==> config.mk <==
export PLATFORM = ihp-sg13g2
export DESIGN_NAME = i2s_tx
export DESIGN_NICKNAME = d
export VERILOG_FILES = /design/src/rtl/i2s_tx.sv
export SDC_FILE = /design/constraint.sdc
export NUM_CORES = 1
export LEC_CHECK = 0
export BUFFER_PORTS_ARGS = -buffer_cell sg13g2_buf_2
export CORE_UTILIZATION = 46
export CTS_BUF_LIST = sg13g2_buf_2
export DETAILED_ROUTE_END_ITERATION = 10
export PLACE_DENSITY = 0.75
export SKIP_LAST_GASP = 1
export SYNTH_ARGS = -nofsm -noshare
export SYNTH_HDL_FRONTEND = slang
export SYNTH_SLANG_ARGS = --single-unit
==> constraint.sdc <==
create_clock -name mclk -period 1.3 [get_ports mclk]
set_clock_uncertainty 0.1 [all_clocks]
set_input_delay 0.195 -clock mclk [delete_from_list [all_inputs] [get_ports mclk]]
set_output_delay 0.195 -clock mclk [all_outputs]
set_load 0.05 [all_outputs]
==> src/rtl/i2s_tx.sv <==
// I2S transmitter: serialises left/right sample pairs onto sdata, MSB one SCLK after each lrck transition.
// Runs entirely on mclk; sclk/lrck are sampled and their falling/changing edges detected internally.
module i2s_tx #(
  parameter int DATA_WIDTH = 24,
  parameter int SLOT_WIDTH = 32
) (
  input  logic                  mclk,
  input  logic                  arstn,
  input  logic                  lrck,
  input  logic                  sclk,
  input  logic                  s_valid,
  output logic                  s_ready,
  input  logic [DATA_WIDTH-1:0] s_left,
  input  logic [DATA_WIDTH-1:0] s_right,
  output logic                  sdata,
  output logic                  underrun,
  output logic                  slot_err
);

  localparam int CNT_W = $clog2(SLOT_WIDTH + 1);

  typedef enum logic [1:0] {IDLE, LEFT, RIGHT} state_t;

  state_t                  state_q, state_d;
  logic [SLOT_WIDTH-1:0]   shreg_q, shreg_d;
  logic [DATA_WIDTH-1:0]   r_hold_q, r_hold_d;
  logic [DATA_WIDTH-1:0]   l_buf_q, l_buf_d;
  logic [DATA_WIDTH-1:0]   r_buf_q, r_buf_d;
  logic                    full_q, full_d;
  logic [CNT_W-1:0]        cnt_q, cnt_d;
  logic                    sclk_q, sclk_d;
  logic                    lrck_q, lrck_d;
  logic                    sdata_q, sdata_d;
  logic                    underrun_q, underrun_d;
  logic                    slot_err_q, slot_err_d;

  logic fall_ev;
  logic lr_edge;
  logic xfer;
  logic cnt_bad;

  // Left-justify a sample in its slot; the trailing bits are zero.
  function automatic logic [SLOT_WIDTH-1:0] align_msb(input logic [DATA_WIDTH-1:0] w);
    align_msb = SLOT_WIDTH'(w) << (SLOT_WIDTH - DATA_WIDTH);
  endfunction

  assign fall_ev  = sclk_q & ~sclk;
  assign lr_edge  = fall_ev & (lrck_q ^ lrck);
  assign xfer     = s_valid & ~full_q;
  assign cnt_bad  = (cnt_q != CNT_W'(SLOT_WIDTH - 1));

  assign s_ready  = ~full_q;
  assign sdata    = sdata_q;
  assign underrun = underrun_q;
  assign slot_err = slot_err_q;

  always_comb begin
    state_d    = state_q;
    shreg_d    = shreg_q;
    r_hold_d   = r_hold_q;
    l_buf_d    = l_buf_q;
    r_buf_d    = r_buf_q;
    full_d     = full_q;
    cnt_d      = cnt_q;
    sclk_d     = sclk;
    lrck_d     = lrck;
    sdata_d    = sdata_q;
    underrun_d = 1'b0;
    slot_err_d = slot_err_q;

    if (fall_ev) begin
      if (lr_edge && !lrck) begin
        if (state_q != IDLE && cnt_bad) slot_err_d = 1'b1;
        sdata_d = shreg_q[SLOT_WIDTH-1];
        state_d = LEFT;
        cnt_d   = '0;
        if (full_q) begin
          shreg_d  = align_msb(l_buf_q);
          r_hold_d = r_buf_q;
          full_d   = 1'b0;
        end else begin
          shreg_d    = '0;
          r_hold_d   = '0;
          underrun_d = 1'b1;
        end
      end else if (lr_edge && lrck) begin
        // A rising lrck before the first frame start is ignored.
        if (state_q != IDLE) begin
          if (cnt_bad) slot_err_d = 1'b1;
          sdata_d = shreg_q[SLOT_WIDTH-1];
          state_d = RIGHT;
          cnt_d   = '0;
          shreg_d = align_msb(r_hold_q);
        end
      end else if (state_q != IDLE) begin
        sdata_d = shreg_q[SLOT_WIDTH-1];
        shreg_d = shreg_q << 1;
        // Saturate so a stalled lrck can never wrap back to a "good" count.
        if (cnt_q != CNT_W'(SLOT_WIDTH)) cnt_d = cnt_q + CNT_W'(1);
      end
    end

    // Only fires when empty, so it never collides with the consumption above.
    if (xfer) begin
      full_d  = 1'b1;
      l_buf_d = s_left;
      r_buf_d = s_right;
    end
  end

  always_ff @(posedge mclk or negedge arstn) begin
    if (!arstn) begin
      state_q    <= IDLE;
      shreg_q    <= '0;
      r_hold_q   <= '0;
      full_q     <= 1'b0;
      cnt_q      <= '0;
      sclk_q     <= 1'b0;
      lrck_q     <= 1'b0;
      sdata_q    <= 1'b0;
      underrun_q <= 1'b0;
      slot_err_q <= 1'b0;
    end else begin
      state_q    <= state_d;
      shreg_q    <= shreg_d;
      r_hold_q   <= r_hold_d;
      full_q     <= full_d;
      cnt_q      <= cnt_d;
      sclk_q     <= sclk_d;
      lrck_q     <= lrck_d;
      sdata_q    <= sdata_d;
      underrun_q <= underrun_d;
      slot_err_q <= slot_err_d;
    end
  end

  // Sample storage is qualified by full_q, so it needs no reset.
  always_ff @(posedge mclk) begin
    l_buf_q <= l_buf_d;
    r_buf_q <= r_buf_d;
  end

endmodule
==> results of run 1 <==
==> registers in the layout, summed over array words and instances, names as in the netlist <==
name,count
l_buf_q,24
r_buf_q,24
r_hold_q,24
shreg_q,24
cnt_q,6
state_q,2
full_q,1
lrck_q,1
sclk_q,1
sdata,1
slot_err,1
underrun,1
==> power by group <==
| part | internal (W) | switching [W] | total, W |
|---|---|---|---|
| registers | 0.00618 | 0.000535 | 0.00671 |
| clock network | 0.000261 | 0.000642 | 0.000904 |
| logic | 0.00102 | 0.000730 | 0.00175 |
| total | 0.00746 | 0.00191 | 0.00937 |
==> per-stage QoR <==
stage / setup slack (ns) / cell area [um^2] / utilization / std cells / power, W
3_3_place_gp: 0.0847 / 10400 / 0.524 / 635 / 0.00839
5_1_grt: 0.00531 / 11400 / 0.574 / 704 / 0.00981
2_1_floorplan: 0.147 / 9720 / - / 548 / 0.00792
4_1_cts: 0.0348 / 11400 / 0.573 / 704 / 0.00942
3_5_place_dp: 0.0245 / 10400 / 0.524 / 635 / 0.00849
6_report: 0.0151 / 11400 / 0.574 / 704 / 0.00937
==> worst max-delay path, cell delays in order <==
cell and delay (ns):
dlygate4sd3_1 0.37, buf_2 0.08, nand2b_1 0.10, buf_4 0.11
a21o_1 0.17, buf_1 0.17, a22oi_1 0.14, a22oi_1 0.08
==> worst max-delay path by stage <==
stage	to	slack, ns	cells after the start
2_1_floorplan	cnt_q[0]	0.15	8
3_3_place_gp	shreg_q[21]	0.08	8
3_5_place_dp	shreg_q[13]	0.02	7
4_1_cts	state_q[1]	0.03	9
5_1_grt	shreg_q[10]	0.005	9
6_report	shreg_q[13]	0.02	8
==> cells by family (layout without fill, tap and decap cells) <==
| family | count (synthesis) | in the layout |
|---|---|---|
| DFF | 110 | 110 |
| buffers and inverters | 96 | 252 |
| other | 1 | 48 |
| AOI/OAI and AO/OA | 138 | 138 |
| muxes | 48 | 48 |
| and+or+nand+nor | 108 | 108 |
==> cell type report <==
type                            count  area [um^2]  share of cell area
Multi-Input combinational cell    294         3200               0.280
Clock inverter                      2         10.9            0.000955
Clock buffer                       17          154              0.0135
Sequential cell                   110         5390               0.473
Timing Repair Buffer              181         2010               0.177
Inverter                           52          283              0.0248
Tie cell                           48          348              0.0306
==> timing repair <==
action	CTS	global route
hold buffers	50	0
hold endpoints to repair	53	0
endpoints found under the setup margin	0	14
resized for setup	0	4
==> cells in the final DEF (no fill, tap or decap) <==
cell             n
a21o_1           5
a21oi_1         27
a21oi_2          1
a22oi_1         47
and2_1           4
and4_1           1
buf_1           47
buf_2           92
buf_4            4
buf_8            5
dfrbpq_1       108
dfrbpq_2         2
dlygate4sd3_1   50
inv_1           54
mux2_1          48
nand2_1         31
nand2b_1        25
nand2b_2         1
nand3_1         26
nand3b_1         1
nand4_1          1
nor2_1           6
nor2_2           1
nor2b_1          2
nor3_1           1
nor3_2           1
nor4_1           2
nor4_2           1
o21ai_1         58
or2_1            2
or4_1            2
tiehi           48
==> routing by layer <==
layer / part of all wire / vias up / track usage / wire length [um]
Metal1: - / 2161 / - / -
Metal2: 0.53 / 1765 / 0.174 / 8270
Metal3: 0.45 / 66 / 0.110 / 7010
Metal4: 0.025 / 0 / 0.000286 / 396
Metal5: 0 / - / 0 / 0
==> out/results.ini, run 1 <==
[run_status]
outcome=finished, violations left
violations=max-fanout violations

[die]
initial_core_util=0.472
n_tap_cell=0
coreArea_um2=19900
die_area_um2=31600
fp.dieW_um=178
fp.dieH_um=178
io_pins=57
rows=37

[drt]
wire_per_inst_um=22.3
vias=3992
drc_errors=0
drt_pre_antenna_iters=4
antenna_left=0
wl_mm=15.7
viasPerCell=5.67
drtIter0Drc=213

[clock_tree]
clk_latency_ns=0.34
htreeDepth=4
cts.clk_slew.worst_paths_ns=0.08
cts-root-buf=buf_2
cts_made_buffers=17
cts_tree=done
cts_setup_buffers=0
clockBufferDepth=2
cts.sinks=110

[timing]
drv_fanout=1
max_freq_mhz=778
slew_viol_final=0
tightestPinTransition_ns=0.243
post-route-period-util=0.988
setup_tns_ns=0
hold_slack_ns=0.0487
relSlewSlack=0.903
fin_crit_ns=1.28
rsz0062_at_grt=no
hold_viol_final=0
setup_viol=0

[logic_synthesis]
synth_area_leaders=dfrbpq_1 (57%), mux2_1 (9.3%), o21ai_1 (5.6%)
ys_top_cells_by_count=dfrbpq_1 (110), o21ai_1 (58), inv_1 (52)
postSynthCellCount=501
ys_ff_latch=110
synth_top_flop_cell=dfrbpq_1
synth_comb_area_leader=compound AO/OA/AOI/OAI gates
muxShareOfSynthArea=0.0929
synth-xor-area-share=0
yosys.area.top_type_share=0.575
yosysWarnings=1
synth.most_common_cell=dfrbpq_1
yosysTopAreaCell=dfrbpq_1
syn_area_per_cell_um2=18.7
synth_seq_area_share=0.575
ys_types=29
synth_compound_area_frac=0.145
synth_simple_gate_area_frac=0.103
syn-cell-area_um2=9380

[cells_and_area]
n_fill_cell=1041
antenna_cells=0
nets=757
drive_gt1_frac=0.153
area_growth_pct=21.6

[worst_hold_path]
hold_start=lrck
hold_depth=2
holdCritPathClass=in -> reg
min_to=lrck_q

[global_routing]
antenna_found_initial=0
gr-total-overflow=0
grt_pass1_wl_mm=25.4
grt_pass1_vias=4208
grt_max_degree=17
track_usage=0.0695

[worst_setup_path]
cp-startpoint=sclk
crit_path_end_kind=register
critPathMaxFanout=8
r2r_start=state_q[0]
r2r_slack_ns=0.11
required_ns=1.42
arrival_ns=1.41
critPathKind=in -> reg
worstRegToRegCells=7
r2r-end=sdata
startpoint_type=input port

[place]
port_buffers=56
dp_hpwl_mm=12.2
place_congestion=0.489

[pwr]
cellPowerDensity_nw_per_um2=822
peakVddDrop_uv=10900
power.leakage_nw=604

[run]
max-cap-violations=0

Note: power is estimated with default switching activity, not from simulation.
==> inputs of run 2 (changes only) <==
ABC_AREA = 1   (was default)
clock period = 1.6 ns   (was 1.3 ns; I/O delays follow)
==> run 2 against run 1 <==
Against the previous run:
- the flow still finishes with violations (max-fanout violations)
- final area shrank 6.4%
- hold slack gained 0.13 ns
- critical path depth grew 2
- sequential share of layout area grew 3.2 points
- register-to-register slack gained 0.13 ns
- setup slack gained 0.050 ns
- area after synthesis shrank 7.4%
- routed wire length shrank 2.4%
- via count shrank 9.0%
- critical endpoint is now shreg_q[29]
- first-iteration DRC count grew 4.2%
- largest power group unchanged
- clock power shrank 16%
- total power shrank 17%
==> out/results.ini, run 2 <==
[drt]
viasPerCell=5.50
antenna_left=0
drc_errors=0
wire_per_inst_um=23.2
drtIter0Drc=222
wl_mm=15.3
drt_pre_antenna_iters=4
vias=3634

[die]
fp.dieH_um=172
n_tap_cell=0
initial_core_util=0.479
fp.dieW_um=172
coreArea_um2=18100
die_area_um2=29700
rows=35
io_pins=57

[place]
port_buffers=56
dp_hpwl_mm=11.2
place_congestion=0.480

[timing]
max_freq_mhz=651
relSlewSlack=0.901
setup_tns_ns=0
fin_crit_ns=1.54
slew_viol_final=0
drv_fanout=1
hold_viol_final=0
setup_viol=0
post-route-period-util=0.960
tightestPinTransition_ns=0.248
rsz0062_at_grt=no
hold_slack_ns=0.179

[logic_synthesis]
muxShareOfSynthArea=0.0753
synth_top_flop_cell=dfrbpq_1
syn_area_per_cell_um2=18.7
yosysTopAreaCell=dfrbpq_1
ys_top_cells_by_count=dfrbpq_1 (110), a21oi_1 (76), nand2_1 (70)
yosys.area.top_type_share=0.621
synth-xor-area-share=0.00335
synth_seq_area_share=0.621
postSynthCellCount=465
synth_simple_gate_area_frac=0.124
synth_comb_area_leader=simple AND/OR/NAND/NOR gates
syn-cell-area_um2=8680
synth.most_common_cell=dfrbpq_1
synth_area_leaders=dfrbpq_1 (62%), a21oi_1 (7.9%), mux2_1 (7.5%)
yosysWarnings=1
ys_types=26
synth_compound_area_frac=0.123
ys_ff_latch=110

[worst_setup_path]
required_ns=1.74
critPathMaxFanout=8
arrival_ns=1.67
crit_chain=dlygate4sd3_1, buf_2, nand2b_2, nor2_2, buf_1, buf_1, buf_1, a21oi_1, o21ai_1, a21oi_1
timing.critical_path.mode_cell=buf_1
critPathKind=in -> reg
slowest_delay_ns=0.36
crit_path_end_kind=register
cp-startpoint=sclk
worstSetupEndpoint=shreg_q[29]
worstRegToRegCells=8
r2r_start=lrck_q
cp_slowest_cell=dlygate4sd3_1
r2r_slack_ns=0.24
r2r-end=shreg_q[29]
startpoint_type=input port

[clock_tree]
clk_latency_ns=0.35
cts.clk_slew.worst_paths_ns=0.09
cts_made_buffers=17
cts-root-buf=buf_2
cts.sinks=110
htreeDepth=4
clockBufferDepth=2
cts_tree=done

[cells_and_area]
area_growth_pct=23.0
nets=714
antenna_cells=0
layout_commonest_cell=dfrbpq_1
drive_gt1_frac=0.136
final_cell_mix=dfrbpq_1 (110), buf_2 (76), a21oi_1 (75), nand2_1 (70), dlygate4sd3_1 (51)

[run]
max-cap-violations=0

[pwr]
power.leakage_nw=525
power.internal_w=0.00616
switchingPower_w=0.00162
swShare=0.208
p_seq_frac=0.714
cellPowerDensity_nw_per_um2=729
pwr-share-comb=0.188
clkPwrFrac=0.098
peakVddDrop_uv=11000

[global_routing]
antenna_found_initial=0
gr-total-overflow=0
grt_pass1_vias=3853
grt_pass1_wl_mm=24.8
track_usage=0.0738
grt_max_degree=17

[run_status]
outcome=finished, violations left
violations=max-fanout violations

[worst_hold_path]
holdCritPathClass=reg -> reg

[run 2: cell count changes after synthesis, sizes merged, moves of 12 or more]
cell | previous run | this run
nand2b | 26 | 13
a21oi | 28 | 77
inv | 52 | 37
a22oi | 47 | 1
nand3 | 26 | 4
buf | 44 | 24
nand2 | 31 | 71
mux2 | 48 | 36
nor2 | 7 | 48
o21ai | 58 | 37
[run 2: layout make-up]
type / instances / area (um^2)
fillers: 959 / 7430
multi-input cells: 293 / 2820
flip-flops and latches: 110 / 5390
clock inverters: 2 / 10.9
repair buffers: 154 / 1730
tie cells: 48 / 348
clock buffers: 17 / 154
inverters: 37 / 210
[run 2: cells by family (layout without fill, tap and decap cells)]
logic type	count (synthesis)	after routing
multiplexers	36	36
AO/OA/AOI/OAI	116	116
flip-flops	110	110
buffers and inverters	61	210
AND/OR/NAND/NOR	139	139
other	1	48
XOR/XNOR	2	2
[run 2: power by group through the flow]
stage                     clock network (W)  logic, W  registers (W)
after detailed placement                  0   0.00137        0.00565
after global placement                    0   0.00129        0.00562
after global routing               0.000887   0.00165        0.00563
final                              0.000758   0.00146        0.00555
after floorplan                           0   0.00103        0.00552
after CTS                          0.000784   0.00146        0.00557
[run 2: stage by stage]
step	cells	total power, W	area [um^2]	utilization	setup WS [ns]
CTS	660	0.00781	10600	0.588	0.0647
detailed placement	591	0.00702	9670	0.534	0.0699
global placement	591	0.00692	9670	0.534	0.0985
global route	661	0.00816	10700	0.590	0.00141
floorplan	512	0.00654	9020	-	0.457
finish	661	0.00777	10700	0.590	0.0647
[run 2: worst min-delay path by stage]
stage	end	from	cells after the start
after CTS	cnt_q[4]	arstn	2
after floorplan	underrun	full_q	1
after global placement	underrun	full_q	1
after detailed placement	underrun	full_q	1
after global routing	l_buf_q[7]	s_valid	4
final	underrun	full_q	1
[run 2: repair_timing]
item | CTS | global route
hold buffers | 50 | 1
resized for setup | 0 | 1
endpoints found under the setup margin | 0 | 1
setup buffers | 0 | 0
hold endpoints to repair | 50 | 6
[run 2: critical path: cells and delay by family]
kind	cells	cell delay, ns
buf+inv	5	0.95
simple gates	2	0.26
compound gates	3	0.22
[run 2: layer usage]
metal   track usage  wire [um]  vias to the layer above
Metal4      0.00276        446                        0
Metal3        0.108       6110                       87
Metal1            -          -                     1953
Metal5            0          0                        -
Metal2        0.195       8750                     1594
==> inputs of run 3 (changes only) <==
CTS_CLUSTER_DIAMETER = 80   (was default)
clock period = 1.7 ns   (was 1.6 ns; I/O delays follow)
==> run 3 against run 2 <==
Against the previous run:
- the run still ends with max-fanout violations unresolved
- sequential cell count unchanged
- total power down 6.3%
- critical path depth down 2
- sequential power down 5.8%
- via count down 2.8%
- non-clock buffer count up 2
- sequential share of layout area down 0.13 points
- critical endpoint is now shreg_q[23]
- final cell count up 0.30%
- clock-buffer cell count unchanged
- clock power down 9.4%
- largest power group unchanged
- final area up 0.25%
==> out/results.ini, run 3 (synthesis gave the netlist of run 2 again) <==
[place]
place_congestion=0.478
port_buffers=56
dp_hpwl_mm=11.1

[drt]
drt_pre_antenna_iters=4
vias=3532
wl_mm=14.6
drc_errors=0
antenna_left=0
drtIter0Drc=183
viasPerCell=5.33
wire_per_inst_um=22.0

[timing]
max_freq_mhz=672
tightestPinTransition_ns=0.238
slew_viol_final=0
post-route-period-util=0.875
setup_tns_ns=0
hold_viol_final=0
fin_crit_ns=1.49
drv_fanout=1
rsz0062_at_grt=no
setup_viol=0
relSlewSlack=0.905

[global_routing]
grt_pass1_vias=3820
grt_pass1_wl_mm=23.9
gr-total-overflow=0
antenna_found_initial=0
grt_max_degree=17
track_usage=0.0701

[clock_tree]
clk_latency_ns=0.35
post_cts_resize_count=0
cts_tree=done
clockBufferDepth=2
cts.sinks=110
cts-root-buf=buf_2
cts_made_buffers=17
htreeDepth=4
cts.clk_slew.worst_paths_ns=0.08
cts_setup_buffers=0

[worst_hold_path]
holdCritPathClass=reg -> reg

[cells_and_area]
antenna_cells=0
nets=716
layout_commonest_cell=dfrbpq_1
area_growth_pct=23.3
final_cell_mix=dfrbpq_1 (110), buf_2 (78), a21oi_1 (76), nand2_1 (70), dlygate4sd3_1 (51)
drive_gt1_frac=0.140

[die]
coreArea_um2=18100
fp.dieW_um=172
n_tap_cell=0
fp.dieH_um=172
io_pins=57
initial_core_util=0.479
rows=35
die_area_um2=29700

[worst_setup_path]
crit_chain=dlygate4sd3_1, buf_2, nand2b_2, a21oi_1, buf_1, buf_1, nor2_1, a21oi_1
required_ns=1.82
slowest_delay_ns=0.37
arrival_ns=1.61
cp_top_family=buffers and inverters
cp_slowest_cell=dlygate4sd3_1
critPathKind=in -> reg
cp_num_buf_inv=4
crit_path_end_kind=register
startpoint_type=input port
critPathMaxFanout=7

[pwr]
cellPowerDensity_nw_per_um2=681
peakVddDrop_uv=8180
power.leakage_nw=526
total_power_w=0.00729

[run_status]
violations=max-fanout violations
outcome=finished, violations left

[run]
max-cap-violations=0

## run 3: path summary, 6_finish.rpt
kind                       cells past startpoint  slack [ns]    from     endpoint
max                                            8        0.21    sclk  shreg_q[23]
min                                            1        0.19  full_q     underrun
max reg2reg                                    6        0.43  sclk_q  shreg_q[23]
min reg2reg                                    1        0.19  full_q     underrun
max in group asynchronous                      4        0.60   arstn  shreg_q[26]
min in group asynchronous                      2        0.42   arstn       full_q
## run 3: power by group
part	switching, W	internal (W)	total, W
Clock	0.000487	0.000200	0.000687
Combinational	0.000645	0.000725	0.00137
Sequential	0.000347	0.00488	0.00523
## run 3: per-stage QoR
stage	hold slack (ns)	utilization	cells	area (um^2)	worst slack [ns]
floorplan	0.132	-	512	9020	0.542
finish	0.192	0.591	663	10700	0.213
global route	0.210	0.591	663	10700	0.167
detailed placement	0.158	0.536	593	9700	0.252
global placement	0.153	0.536	593	9700	0.313
CTS	0.00176	0.589	661	10700	0.233
## run 3: what timing repair did
action / CTS / global route
hold buffers: 49 / 2
hold endpoints to repair: 49 / 2
setup endpoints to repair: 0 / 0
## run 3: metal layers
layer / wire, um / vias to the layer above / part of all wire / GRT usage
Metal5: 0 / - / 0 / 0
Metal4: 155 / 0 / 0.011 / 0.000460
Metal3: 6120 / 39 / 0.42 / 0.107
Metal2: 8320 / 1536 / 0.57 / 0.181
Metal1: - / 1957 / - / -
## run 3: final cells by class
| type | count | area (um^2) |
|---|---|---|
| sequential | 110 | 5390 |
| inverter | 37 | 210 |
| fill | 953 | 7400 |
| clock buffer | 17 | 154 |
| clock inverter | 2 | 10.9 |
| tie | 48 | 348 |
| multi-input combinational | 293 | 2820 |
| timing repair buffer | 156 | 1770 |
